$ cat src/rtl/led_group_ctrl.sv
// Button-driven selector mirroring one 4-bit switch group onto its LEDs, with freeze (hold).
// Buttons are synchronized, debounced, edge-detected and arbitrated lowest-index-first.
module led_group_ctrl #(
    parameter int DEBOUNCE_CYCLES = 4
) (
    input  logic        clk,
    input  logic        rst,
    input  logic [15:0] sw,
    input  logic [3:0]  push_button,
    output logic [15:0] led,
    output logic [1:0]  active_group,
    output logic        group_valid,
    output logic        hold
);

    localparam int CW = $clog2(DEBOUNCE_CYCLES);
    localparam logic [CW-1:0] CNT_MAX = CW'(DEBOUNCE_CYCLES - 1);

    typedef enum logic [1:0] {ST_IDLE, ST_ACTIVE, ST_HOLD} state_t;

    logic [3:0]          s1_q, s2_q;
    logic [3:0]          db_q, db_d, db_dly_q;
    logic [3:0][CW-1:0]  cnt_q, cnt_d;
    logic [3:0]          press;
    logic                press_any;
    logic [1:0]          press_idx;

    state_t              state_q;
    logic [1:0]          grp_q;
    logic                group_valid_q, hold_q;
    logic [15:0]         led_q;

    always_comb begin
        for (int i = 0; i < 4; i++) begin
            cnt_d[i] = '0;
            db_d[i]  = db_q[i];
            if (s2_q[i] != db_q[i]) begin
                if (cnt_q[i] == CNT_MAX) begin
                    db_d[i] = s2_q[i];
                end else begin
                    cnt_d[i] = cnt_q[i] + 1'b1;
                end
            end
        end
    end

    always_ff @(posedge clk or posedge rst) begin
        if (rst) begin
            s1_q     <= '0;
            s2_q     <= '0;
            db_q     <= '0;
            db_dly_q <= '0;
            cnt_q    <= '0;
        end else begin
            s1_q     <= push_button;
            s2_q     <= s1_q;
            db_q     <= db_d;
            db_dly_q <= db_q;
            cnt_q    <= cnt_d;
        end
    end

    // Rising edges only; simultaneous presses resolve to the lowest index, others dropped.
    assign press = db_q & ~db_dly_q;

    always_comb begin
        press_any = |press;
        press_idx = 2'd0;
        for (int i = 3; i >= 0; i--) begin
            if (press[i]) press_idx = 2'(i);
        end
    end

    always_ff @(posedge clk or posedge rst) begin
        if (rst) begin
            state_q       <= ST_IDLE;
            grp_q         <= 2'd0;
            group_valid_q <= 1'b0;
            hold_q        <= 1'b0;
        end else if (press_any) begin
            group_valid_q <= 1'b1;
            grp_q         <= press_idx;
            if (state_q == ST_ACTIVE && press_idx == grp_q) begin
                state_q <= ST_HOLD;
                hold_q  <= 1'b1;
            end else begin
                state_q <= ST_ACTIVE;
                hold_q  <= 1'b0;
            end
        end
    end

    // Other groups' bits are always zero while ACTIVE, so switching group clears the old one.
    always_ff @(posedge clk or posedge rst) begin
        if (rst) begin
            led_q <= '0;
        end else begin
            case (state_q)
                ST_ACTIVE: led_q <= sw & (16'h000F << {grp_q, 2'b00});
                ST_HOLD:   led_q <= led_q;
                default:   led_q <= '0;
            endcase
        end
    end

    assign led          = led_q;
    assign active_group = grp_q;
    assign group_valid  = group_valid_q;
    assign hold         = hold_q;

endmodule

$ cat config.mk
export PLATFORM = ihp-sg13g2
export DESIGN_NAME = led_group_ctrl
export DESIGN_NICKNAME = d
export VERILOG_FILES = /design/src/rtl/led_group_ctrl.sv
export SDC_FILE = /design/constraint.sdc
export NUM_CORES = 1
export LEC_CHECK = 0
export BUFFER_PORTS_ARGS = -buffer_cell sg13g2_buf_4
export CAP_MARGIN = 5
export CORE_ASPECT_RATIO = 1.4
export CORE_UTILIZATION = 50
export CTS_CLUSTER_SIZE = 5
export DETAILED_ROUTE_END_ITERATION = 10
export PLACE_DENSITY = 0.83
export RECOVER_POWER = 25
export SYNTH_ARGS = -nofsm -noshare
export SYNTH_HDL_FRONTEND = slang
export SYNTH_SLANG_ARGS = --single-unit
$ cat constraint.sdc
create_clock -name clk -period 2.8 [get_ports clk]
set_input_delay 0.42 -clock clk [delete_from_list [all_inputs] [get_ports clk]]
set_output_delay 0.42 -clock clk [all_outputs]
set_load 0.02 [all_outputs]
# Yosys cells after proc, flatten, opt, wreduce, memory -nomap -nowiden
# Cells that the tools add are included.
[word_totals]
register_bits = 46
output_inout_bits = 20
wordCells = 56
[classes]
add_sub_neg = 4
eq_ne = 11
shifts = 1
n_mux = 15
bitwise = 3
reduce_logical = 6
[ops]
columns = ["operator", "count"]
rows = [
  ["$pmux W16 S2", 1],
  ["$mux W2", 13],
  ["$and A16 B16 Y16", 1],
  ["$shl A4 B4 Y16 const A", 1],
  ["$eq A2 B2 Y1 const B", 5],
  ["$add A2 B1 Y2 const B", 4],
  ["$reduce_and A2 Y1", 4],
  ["$and A4 B4 Y4", 1],
  ["$ne A1 B1 Y1", 4],
  ["$not A4 Y4", 1],
  ["$reduce_or A4 Y1", 1],
  ["$eq A2 B1 Y1 const B", 1],
  ["$eq A2 B2 Y1", 1],
  ["$logic_and A1 B1 Y1", 1],
  ["$mux W1", 1],
]

# Depth between registers and ports, before layout
# Gate-level depths: netlist of run 1.
[depth]
word_depth = 9
mapped_depth = 5
mapped_depth_nobuf = 5

# Worst setup path after synthesis of run 1
# Ideal clock, no wire load.
[synth_path]
kind = "register to register"
startpoint = "reg state_q[1]"
endpoint = "reg state_q[1]"
setup_time_ns = 0.118
arrival_time_ns = 0.748
required_ns = 2.682
setup_slack_ns = 1.933
stages_incl_launch_ff = 6
synth_period_minus_slack_ns = 0.867
path_cell_list = "dfrbpq_1 > nand2b_1 > nor3_2 > a21o_1 > a21oi_1 > nand2b_1"
[synth_between]
elab_chain_cells = 3
[synth_rtl]
columns = ["item", "line_no", "text"]
rows = [
  ["start, declared", "28", "state_t state_q;"],
  ["start signal, assigned", "76", "state_q <= ST_IDLE;"],
  ["start signal, assigned", "84", "state_q <= ST_HOLD;"],
  ["start signal, assigned", "87", "state_q <= ST_ACTIVE;"],
  ["$eq A2 B1 Y1", "83", "if (state_q == ST_ACTIVE && press_idx == grp_q) begin"],
  ["$logic_and A1 B1 Y1", "83", ""],
  ["$mux W2", "83", ""],
]
# No other way between the ends.
# A chain may end at the register's enable or synchronous reset.

==> insert_results.sql, run 1 <==
INSERT INTO impl_metrics (metric_group, metric, value, unit) VALUES
('worst_setup_path', 'critPathCaptureType', 'async pin', ''),
('clock_tree', 'tritoncts', 'done', ''),
('timing', 'setup_ws', '1630', 'ps'),
('synth', 'post_synthesis_instance_total', '138', ''),
('pwr', 'power.ir.vdd_worst', '4.34', 'mV'),
('worst_setup_path', 'worstReg2RegEnd', 'state_q[0]', ''),
('routing', 'wire_per_inst', '25.9', 'um'),
('routing', 'drc_markers', '0', ''),
('clock_tree', 'clock-sinks', '45', ''),
('grt', 'initial_antenna_violation_count', '0', ''),
('worst_hold_path', 'worstHoldPathType', 'register to register', ''),
('final_layout', 'antenna_cells', '0', ''),
('timing', 'final_max_slew_viol_count', '0', ''),
('worst_setup_path', 'criticalPathCategory', 'primary input to async pin', ''),
('placed_design', 'io_buffers', '41', ''),
('timing', 'drv_fanout', '0', ''),
('pwr', 'netSwitchingFraction', '0.237', ''),
('die', 'placement_rows', '24', ''),
('timing', 'max_slew_margin', '0.880', ''),
('pwr', 'power_leakage', '159', 'nW'),
('routing', 'detailed_route_via_count', '1198', ''),
('synth', 'avgSynthCellArea', '22.4', 'um2'),
('final_layout', 'filler_cell_count', '284', ''),
('pwr', 'finalPower', '1.92', 'mW'),
('clock_tree', 'clk-insertion-delay-late', '220', 'ps'),
('die', 'initial_core_utilization', '0.515', ''),
('flow_run', 'maxCapViolations', '0', ''),
('timing', 'tns', '0', 'ps'),
('synth', 'post_synth_instance_area', '3100', 'um2'),
('clock_tree', 'cts-buffers-inserted', '9', ''),
('clock_tree', 'post_cts_setup_buffers', '0', ''),
('final_layout', 'drive_gt1_frac', '0.247', ''),
('run_status', 'status', 'complete, no violations', ''),
('worst_setup_path', 'reg2reg_depth', '5', ''),
('synth', 'synth.net_count', '160', ''),
('timing', 'ratio_of_final_minimum_period_to_clock_period', '0.417', ''),
('grt', 'gr-total-overflow', '0', ''),
('timing', 'achievable-frequency', '857', 'MHz'),
('worst_setup_path', 'worst-endpoint-arrival', '1210', 'ps'),
('pwr', 'clock_power_share', '0.129', ''),
('placed_design', 'place.gp.congestion', '0.513', ''),
('final_layout', 'finalCoreUtilization', '0.647', ''),
('worst_hold_path', 'whs_path_depth', '0', ''),
('grt', 'grt_first_pass_wirelength', '8270', 'um'),
('pwr', 'p_seq_frac', '0.636', ''),
('clock_tree', 'postCtsHoldBufs', '0', ''),
('clock_tree', 'worst_setup_hold_path_clk_slew', '40', 'ps'),
('final_layout', 'mostFrequentLayoutCells', '45 x sg13g2_dfrbpq_1, 45 x sg13g2_buf_4, 22 x sg13g2_inv_1, 16 x sg13g2_a22oi_1, 11 x sg13g2_nor2_1', ''),
('die', 'die-width', '102', 'um'),
('timing', 'grt_setup_unrepaired', 'no', ''),
('final_layout', 'design.final.nets', '219', ''),
('clock_tree', 'clock_tree.buffer_depth', '2', ''),
('routing', 'ant_nets', '0', ''),
('final_layout', 'flow.area_growth_from_synthesis', '25.6', '%'),
('worst_setup_path', 'timing.reg2reg.setup_slack', '1770', 'ps'),
('worst_hold_path', 'worstHoldStart', 's1_q[0]', ''),
('routing', 'total_detailed_routing_wirelength', '5120', 'um'),
('timing', 'finalCriticalPeriod', '1170', 'ps'),
('worst_setup_path', 'r2r_start', 'db_q[3]', ''),
('placed_design', 'dpl_worst_slack', '1540', 'ps'),
('worst_setup_path', 'cp_data_required_time', '2840', 'ps'),
('timing', 'hold_violations', '0', ''),
('timing', 'setup_viol_count_final', '0', ''),
('grt', 'grt_use_total', '0.0614', ''),
('grt', 'maximum_number_of_pins_on_one_net_before_global_route_repair', '9', ''),
('clock_tree', 'htree_levels', '3', ''),
('clock_tree', 'cts_root_buffer', 'sg13g2_buf_4', ''),
('placed_design', 'dpl.hpwl', '4240', 'um'),
('synth', 'synth.distinct_cells', '23', ''),
('routing', 'firstDrtPassIters', '4', ''),
('worst_setup_path', 'timing.critical_path.from_type', 'primary input', '');
==> final cells by class <==
cell class | instances | area (um2) | area share
multi-input cells | 73 | 782 | 0.201
repair buffers | 49 | 653 | 0.168
clock inverters | 3 | 16.3 | 0.00420
clock buffers | 9 | 131 | 0.0336
flip-flops and latches | 45 | 2200 | 0.567
inverters | 19 | 103 | 0.0266
==> registers in the layout, summed over array words and instances (netlist names) <==
register	flops
active_group	2
cnt_q	8
db_dly_q	4
db_q	4
group_valid	1
led	16
s1_q	4
s2_q	4
state_q	2
==> worst max-delay path: stages <==
cell	delay [ps]
sg13g2_dlygate4sd2_1	190
sg13g2_inv_1	120
sg13g2_buf_1	230
sg13g2_buf_1	250
==> per-layer routing <==
metal   track usage  up-vias  routed length, um
Metal1            -      615                  -
Metal2        0.184      559               2990
Metal3       0.0788       24               2040
Metal4            0        0                 88
Metal5            0        -                  0
==> worst max-delay path by stage <==
stage	startpoint	cells past startpoint	to	slack, ps
after floorplan	rst	1	active_group[0]	1390
after global placement	rst	4	led[10]	1590
after detailed placement	rst	4	led[9]	1540
after CTS	active_group[0]	1	active_group[0]	1750
after global routing	rst	4	db_dly_q[1]	1580
final	rst	4	led[9]	1630
==> cell usage after synthesis (all sizes together) <==
| master | count | share of area |
|---|---|---|
| nand3 | 1 | 0.0029 |
| nand2b | 8 | 0.025 |
| mux2 | 4 | 0.023 |
| nor4 | 2 | 0.011 |
| o21ai | 1 | 0.0029 |
| buf | 1 | 0.0023 |
| nand2 | 6 | 0.014 |
| a21oi | 4 | 0.012 |
| dfrbpq | 45 | 0.71 |
| and3 | 1 | 0.0041 |
| a21o | 1 | 0.0041 |
| a22oi | 16 | 0.056 |
| nand3b | 1 | 0.0041 |
| xnor2 | 8 | 0.038 |
| nor3 | 5 | 0.017 |
| nor2b | 3 | 0.010 |
| inv | 19 | 0.033 |
| and2 | 1 | 0.0029 |
| nor2 | 11 | 0.026 |
==> cells by family (layout without fill, tap and decap cells) <==
group / after synthesis / count (layout) / synth area share
buffers and inverters: 20 / 80 / 0.0357
AO/OA/AOI/OAI: 22 / 22 / 0.0748
AND/OR/NAND/NOR: 39 / 39 / 0.117
multiplexers: 4 / 4 / 0.0234
XOR/XNOR: 8 / 8 / 0.0375
flip-flops: 45 / 45 / 0.712
==> through the flow <==
stage | instance area (um2) | hold WS, ps | cells
final | 3890 | 197 | 198
after global routing | 3890 | 201 | 198
after CTS | 3890 | 199 | 198
after detailed placement | 3740 | 187 | 186
after global placement | 3740 | 186 | 186
after floorplan | 3100 | 184 | 138
==> power by group through the flow <==
stage                     sequential (mW)  combinational, mW  clock [mW]
after floorplan                      1.24              0.240           0
after global placement               1.22              0.426           0
after detailed placement             1.23              0.450           0
after CTS                            1.22              0.453       0.253
after global routing                 1.24              0.497       0.281
final                                1.22              0.452       0.247
Power figures use the tool's default switching activity.
==> run 2: changes to the inputs <==
CORE_UTILIZATION = 47   (was 50)
PLACE_DENSITY = 0.82   (was 0.83)
clock period = 0.94 ns   (was 2.8 ns; I/O delays follow)
==> insert_results.sql, run 2 (synthesized netlist as in run 1, its figures left out) <==
INSERT INTO impl_metrics (metric_group, metric, value, unit) VALUES
('final_layout', 'flow.area_growth_from_synthesis', '32.5', '%'),
('timing', 'finalClockSkew', '5.60', 'ps'),
('clock_tree', 'worst_setup_hold_path_clk_slew', '50', 'ps'),
('clock_tree', 'clock-sinks', '45', ''),
('final_layout', 'largest_register_ff_count', '16', ''),
('routing', 'sum_of_metal4_wire_segment_lengths_after_detailed_routing', '195', 'um'),
('die', 'area_enclosed_by_the_die_boundary', '13600', 'um2'),
('pwr', 'power.ir.vdd_worst', '25.8', 'mV'),
('die', 'placement_rows', '25', ''),
('placed_design', 'dp_cells', '190', ''),
('routing', 'drt_first_iter_violations', '64', ''),
('clock_tree', 'clk-insertion-delay-late', '220', 'ps'),
('routing', 'detailed_route_via_count', '1212', ''),
('flow_run', 'maxCapViolations', '0', ''),
('pwr', 'power_leakage', '179', 'nW'),
('timing', 'achievable-frequency', '1080', 'MHz'),
('grt', 'initial_antenna_violation_count', '0', ''),
('routing', 'total_detailed_routing_wirelength', '5350', 'um'),
('worst_setup_path', 'worst-endpoint-arrival', '1030', 'ps'),
('die', 'initial_core_utilization', '0.481', ''),
('die', 'die_height', '131', 'um'),
('final_layout', 'mostFrequentLayoutCells', '49 x sg13g2_buf_4, 41 x sg13g2_dfrbpq_1, 22 x sg13g2_inv_1, 16 x sg13g2_a22oi_1, 13 x sg13g2_buf_1', ''),
('worst_setup_path', 'reg2reg_depth', '5', ''),
('grt', 'grt_first_pass_wirelength', '8190', 'um'),
('grt', 'vias_in_the_first_global_route', '1231', ''),
('grt', 'gr-total-overflow', '0', ''),
('worst_setup_path', 'timing.reg2reg.setup_slack', '10', 'ps'),
('worst_setup_path', 'worstReg2RegEnd', 'state_q[1]', ''),
('worst_setup_path', 'critPathCaptureType', 'register', ''),
('clock_tree', 'cts_root_buffer', 'sg13g2_buf_4', ''),
('placed_design', 'dpl.hpwl', '4050', 'um'),
('timing', 'worst_hold_slack', '88.3', 'ps'),
('routing', 'firstDrtPassIters', '4', ''),
('worst_setup_path', 'timing.critical_path.to', 'state_q[1]', ''),
('routing', 'routed.top_layer', 'Metal4', ''),
('timing', 'worst_pin_slew', '259', 'ps'),
('routing', 'ant_nets', '0', ''),
('worst_hold_path', 'worstHoldPathType', 'primary input to register', ''),
('timing', 'setup_viol_count_final', '0', ''),
('grt', 'maximum_number_of_pins_on_one_net_before_global_route_repair', '9', ''),
('die', 'top_level_ports', '42', ''),
('run_status', 'status', 'complete, no violations', ''),
('die', 'core_area', '6440', 'um2'),
('pwr', 'power-per-cell-area', '1450', 'nW/um2'),
('clock_tree', 'clock_tree.buffer_depth', '2', ''),
('final_layout', 'most_common_library_cell_in_the_layout_ignoring_fill_and_taps', 'sg13g2_buf_4', ''),
('worst_setup_path', 'cp_data_required_time', '1040', 'ps'),
('timing', 'final_max_slew_viol_count', '0', ''),
('placed_design', 'post_dp_cell_area', '3780', 'um2'),
('worst_setup_path', 'r2r_start', 'db_q[2]', ''),
('clock_tree', 'cts-buffers-inserted', '9', ''),
('final_layout', 'design.final.nets', '235', ''),
('clock_tree', 'tritoncts', 'done', ''),
('worst_setup_path', 'criticalPathCategory', 'register to register', ''),
('routing', 'metal2Wirelength', '3280', 'um'),
('pwr', 'finalPower', '5.96', 'mW'),
('routing', 'wire_per_inst', '25.0', 'um'),
('routing', 'viasPerCell', '5.66', ''),
('final_layout', 'drive_gt1_frac', '0.341', ''),
('placed_design', 'place.gp.congestion', '0.458', ''),
('timing', 'tns', '0', 'ps'),
('timing', 'drv_fanout', '0', ''),
('final_layout', 'antenna_cells', '0', ''),
('worst_setup_path', 'worst-path-max-fanout', '3', ''),
('worst_setup_path', 'crit_path_start', 'db_q[2]', ''),
('timing', 'finalCriticalPeriod', '926', 'ps'),
('die', 'tapcell.inserted', '0', ''),
('placed_design', 'io_buffers', '41', ''),
('routing', 'drc_markers', '0', ''),
('clock_tree', 'htree_levels', '3', ''),
('final_layout', 'postLayoutCellArea', '4100', 'um2'),
('timing', 'ratio_of_final_minimum_period_to_clock_period', '0.985', ''),
('timing', 'max_slew_margin', '0.897', ''),
('die', 'die-width', '104', 'um'),
('final_layout', 'layoutNonFillerInstCount', '214', ''),
('timing', 'hold_violations', '0', ''),
('routing', 'metal3RoutedLength', '1880', 'um'),
('grt', 'grt_use_total', '0.0578', ''),
('timing', 'grt_setup_unrepaired', 'yes', ''),
('worst_setup_path', 'timing.critical_path.from_type', 'register', '');
## run 2: cell count changes in the layout (fill, tap and decap cells not counted), sizes merged
cell | previous run | this run
buf | 53 | 69
dlygate4sd2 | 5 | 1
dlygate4sd3 | 0 | 4
## run 2: worst min path at each step
| stage | startpoint | end | slack (ps) | cells past startpoint |
|---|---|---|---|---|
| 2_1_floorplan | push_button[0] | s1_q[0] | 170 | 0 |
| 3_3_place_gp | s1_q[3] | s2_q[3] | 180 | 0 |
| 6_report | sw[2] | led[2] | 90 | 3 |
| 4_1_cts | sw[11] | led[11] | 80 | 3 |
| 5_1_grt | sw[3] | led[3] | 70 | 3 |
| 3_5_place_dp | s1_q[3] | s2_q[3] | 190 | 0 |
## run 2: per-stage QoR
step | utilization | setup WS (ps)
after floorplan | - | 73.2
after global placement | 0.587 | 53.5
after detailed placement | 0.587 | -9.86
after CTS | 0.626 | 6.99
after global routing | 0.637 | -42.4
final | 0.637 | 13.8
## run 2: power by group
group	switching [mW]	internal (mW)
combinational	0.755	0.811
sequential	0.270	3.37
clock	0.397	0.361
## run 2: metal layers
layer,vias up,GRT usage
Metal1,646,-
Metal5,-,0
Metal3,39,0.0743
Metal4,0,0.00178
Metal2,527,0.168
## run 2: what timing repair did
| action | 4_1_cts | 5_1_grt |
|---|---|---|
| hold endpoints to repair | 4 | 0 |
| gates resized for setup | 1 | 16 |
| pin swaps | 2 | 5 |
| hold buffers | 4 | 0 |
| gates cloned | 0 | 0 |
| endpoints found under the setup margin | 1 | 15 |
| setup buffers | 5 | 4 |
## run 2: worst max-delay path, cell delays in order, from the launching register on
cell	delay (ps)
sg13g2_dfrbpq_2	200
sg13g2_nor2b_2	100
sg13g2_o21ai_1	110
sg13g2_and3_1	120
sg13g2_nor4_2	170
sg13g2_nand2b_1	110
## run 2: area by class of cell
cell class / count / area [um2]
Clock buffer: 9 / 131
Clock inverter: 3 / 16.3
Fill cell: 298 / 2340
Inverter: 19 / 103
Multi-Input combinational cell: 73 / 822
Sequential cell: 45 / 2210
Timing Repair Buffer: 65 / 818
==> run 3: changes to the inputs <==
clock period = 0.8 ns   (was 0.94 ns; I/O delays follow)
==> insert_results.sql, run 3 (synthesized netlist as in run 1, its figures left out) <==
INSERT INTO impl_metrics (metric_group, metric, value, unit) VALUES
('grt', 'maximum_number_of_pins_on_one_net_before_global_route_repair', '9', ''),
('die', 'area_enclosed_by_the_die_boundary', '13600', 'um2'),
('worst_hold_path', 'worstHoldPathType', 'primary input to register', ''),
('grt', 'grt.busiest_layer', 'Metal2', ''),
('timing', 'grt_setup_unrepaired', 'yes', ''),
('final_layout', 'mostFrequentLayoutCells', '49 x sg13g2_buf_4, 42 x sg13g2_dfrbpq_1, 23 x sg13g2_buf_1, 21 x sg13g2_inv_1, 16 x sg13g2_a22oi_1', ''),
('grt', 'vias_in_the_first_global_route', '1330', ''),
('die', 'tapcell.inserted', '0', ''),
('grt', 'initial_antenna_violation_count', '0', ''),
('pwr', 'power_leakage', '172', 'nW'),
('grt', 'metal2_usage', '0.184', ''),
('clock_tree', 'tritoncts', 'done', ''),
('timing', 'ratio_of_final_minimum_period_to_clock_period', '1.13', ''),
('final_layout', 'register_area', '2210', 'um2'),
('clock_tree', 'clk-insertion-delay-late', '230', 'ps'),
('final_layout', 'filler_cell_count', '290', ''),
('grt', 'grt_use_total', '0.0608', ''),
('run_status', 'failed_checks', 'negative setup slack', ''),
('worst_setup_path', 'cp_data_required_time', '910', 'ps'),
('grt', 'gr-total-overflow', '0', ''),
('worst_setup_path', 'timing.critical_path.from_type', 'register', ''),
('timing', 'tns', '-534', 'ps'),
('final_layout', 'design.final.nets', '246', ''),
('routing', 'sum_of_metal4_wire_segment_lengths_after_detailed_routing', '94', 'um'),
('run_status', 'status', 'finished, violations left', ''),
('worst_setup_path', 'timing.critical_path.to', 'state_q[1]', ''),
('worst_setup_path', 'critPathCaptureType', 'register', ''),
('timing', 'achievable-frequency', '1110', 'MHz'),
('clock_tree', 'clock_tree.buffer_depth', '2', ''),
('die', 'core_area', '6440', 'um2'),
('timing', 'drv_fanout', '0', ''),
('timing', 'worst_pin_slew', '255', 'ps'),
('timing', 'setup_viol_count_final', '18', ''),
('final_layout', 'multiInputGateArea', '827', 'um2'),
('routing', 'metal2Wirelength', '3450', 'um'),
('clock_tree', 'clock-sinks', '45', ''),
('routing', 'metal3RoutedLength', '1940', 'um'),
('final_layout', 'drive_gt1_frac', '0.336', ''),
('routing', 'drc_markers', '0', ''),
('routing', 'ant_nets', '0', ''),
('worst_setup_path', 'timing.reg2reg.setup_slack', '-100', 'ps'),
('die', 'top_level_ports', '42', ''),
('placed_design', 'dpl.hpwl', '4350', 'um'),
('routing', 'firstDrtPassIters', '4', ''),
('routing', 'total_detailed_routing_wirelength', '5480', 'um'),
('timing', 'worst_hold_slack', '69.3', 'ps'),
('die', 'initial_core_utilization', '0.481', ''),
('timing', 'finalClockSkew', '4.87', 'ps'),
('die', 'placement_rows', '25', ''),
('clock_tree', 'cts-buffers-inserted', '9', ''),
('worst_setup_path', 'criticalPathCategory', 'register to register', ''),
('routing', 'drt_first_iter_violations', '55', ''),
('routing', 'viasPerCell', '5.49', ''),
('grt', 'global_route.usage.metal4', '0', ''),
('clock_tree', 'worst_setup_hold_path_clk_slew', '50', 'ps'),
('grt', 'grt_first_pass_wirelength', '8780', 'um'),
('timing', 'max_slew_margin', '0.898', ''),
('worst_setup_path', 'r2r_start', 'state_q[1]', ''),
('routing', 'detailed_route_via_count', '1257', ''),
('pwr', 'power.ir.vdd_worst', '10.9', 'mV'),
('placed_design', 'place.gp.congestion', '0.458', ''),
('worst_setup_path', 'worst-path-max-fanout', '5', ''),
('worst_setup_path', 'reg2reg_depth', '5', ''),
('timing', 'hold_violations', '0', ''),
('final_layout', 'most_common_library_cell_in_the_layout_ignoring_fill_and_taps', 'sg13g2_buf_4', ''),
('worst_setup_path', 'crit_path_start', 'state_q[1]', ''),
('flow_run', 'maxCapViolations', '0', ''),
('die', 'die_height', '131', 'um'),
('grt', 'globalRoutemetal3Util', '0.0737', ''),
('pwr', 'power-per-cell-area', '1690', 'nW/um2'),
('timing', 'finalCriticalPeriod', '901', 'ps'),
('final_layout', 'flow.area_growth_from_synthesis', '38.3', '%'),
('worst_setup_path', 'worst-endpoint-arrival', '1010', 'ps'),
('worst_setup_path', 'worstReg2RegEnd', 'state_q[1]', ''),
('timing', 'setup_ws', '-101', 'ps'),
('timing', 'final_max_slew_viol_count', '0', ''),
('placed_design', 'io_buffers', '41', ''),
('clock_tree', 'cts_root_buffer', 'sg13g2_buf_4', ''),
('die', 'die-width', '104', 'um'),
('final_layout', 'largest_register_ff_count', '16', ''),
('final_layout', 'antenna_cells', '0', ''),
('routing', 'wire_per_inst', '23.9', 'um'),
('clock_tree', 'htree_levels', '3', '');
## run 3: cell count changes in the layout (fill, tap and decap cells not counted), sizes merged
| cell | delta |
|---|---|
| buf | +15 |
## run 3: critical path, stage by stage (launching register included)
cell and delay (ps):
sg13g2_dfrbpq_2 190, sg13g2_nand2b_2 120, sg13g2_buf_8 100, sg13g2_nand3b_1 120
sg13g2_nor4_2 150, sg13g2_nand2b_1 100
## run 3: how the worst min path moves through the flow
stage | start | end | slack, ps | cells past startpoint
2_1_floorplan | push_button[0] | s1_q[0] | 150 | 0
3_5_place_dp | s1_q[1] | s2_q[1] | 190 | 0
5_1_grt | sw[3] | led[3] | 50 | 3
4_1_cts | sw[2] | led[2] | 60 | 3
6_report | sw[3] | led[3] | 70 | 3
3_3_place_gp | s1_q[0] | s2_q[0] | 180 | 0
## run 3: timing repair
item	CTS	global route
pin swaps	7	15
gates resized for setup	8	13
setup buffers	6	2
endpoints found under the hold margin	4	0
endpoints found under the setup margin	19	21
hold buffers	4	0
## run 3: metal layers
metal | up-vias | share of wire
Metal1 | 674 | -
Metal2 | 567 | 0.63
Metal3 | 16 | 0.35
Metal4 | 0 | 0.017
Metal5 | - | 0
## run 3: stage by stage
stage                     std cells  area, um2   util  power, mW  setup WS, ps
after floorplan                 138       3100      -       5.20         -54.7
after global placement          204       3940  0.612       5.92         -36.4
after detailed placement        204       3940  0.612       6.06         -95.4
after CTS                       230       4250  0.661       7.15         -63.4
after global routing            229       4280  0.665       7.56          -149
final                           229       4280  0.665       7.24          -101
## run 3: where the power goes
group,total (mW),internal [mW],switching (mW)
combinational,2.07,1.05,1.01
clock,0.960,0.480,0.480
sequential,4.22,3.95,0.266
total,7.24,5.49,1.76
## run 3: cell type report
class,instances,share of cell area
timing repair buffer,76,0.225
clock inverter,3,0.00381
inverter,19,0.0246
sequential,45,0.516
clock buffer,13,0.0373
multi-input combinational,73,0.193
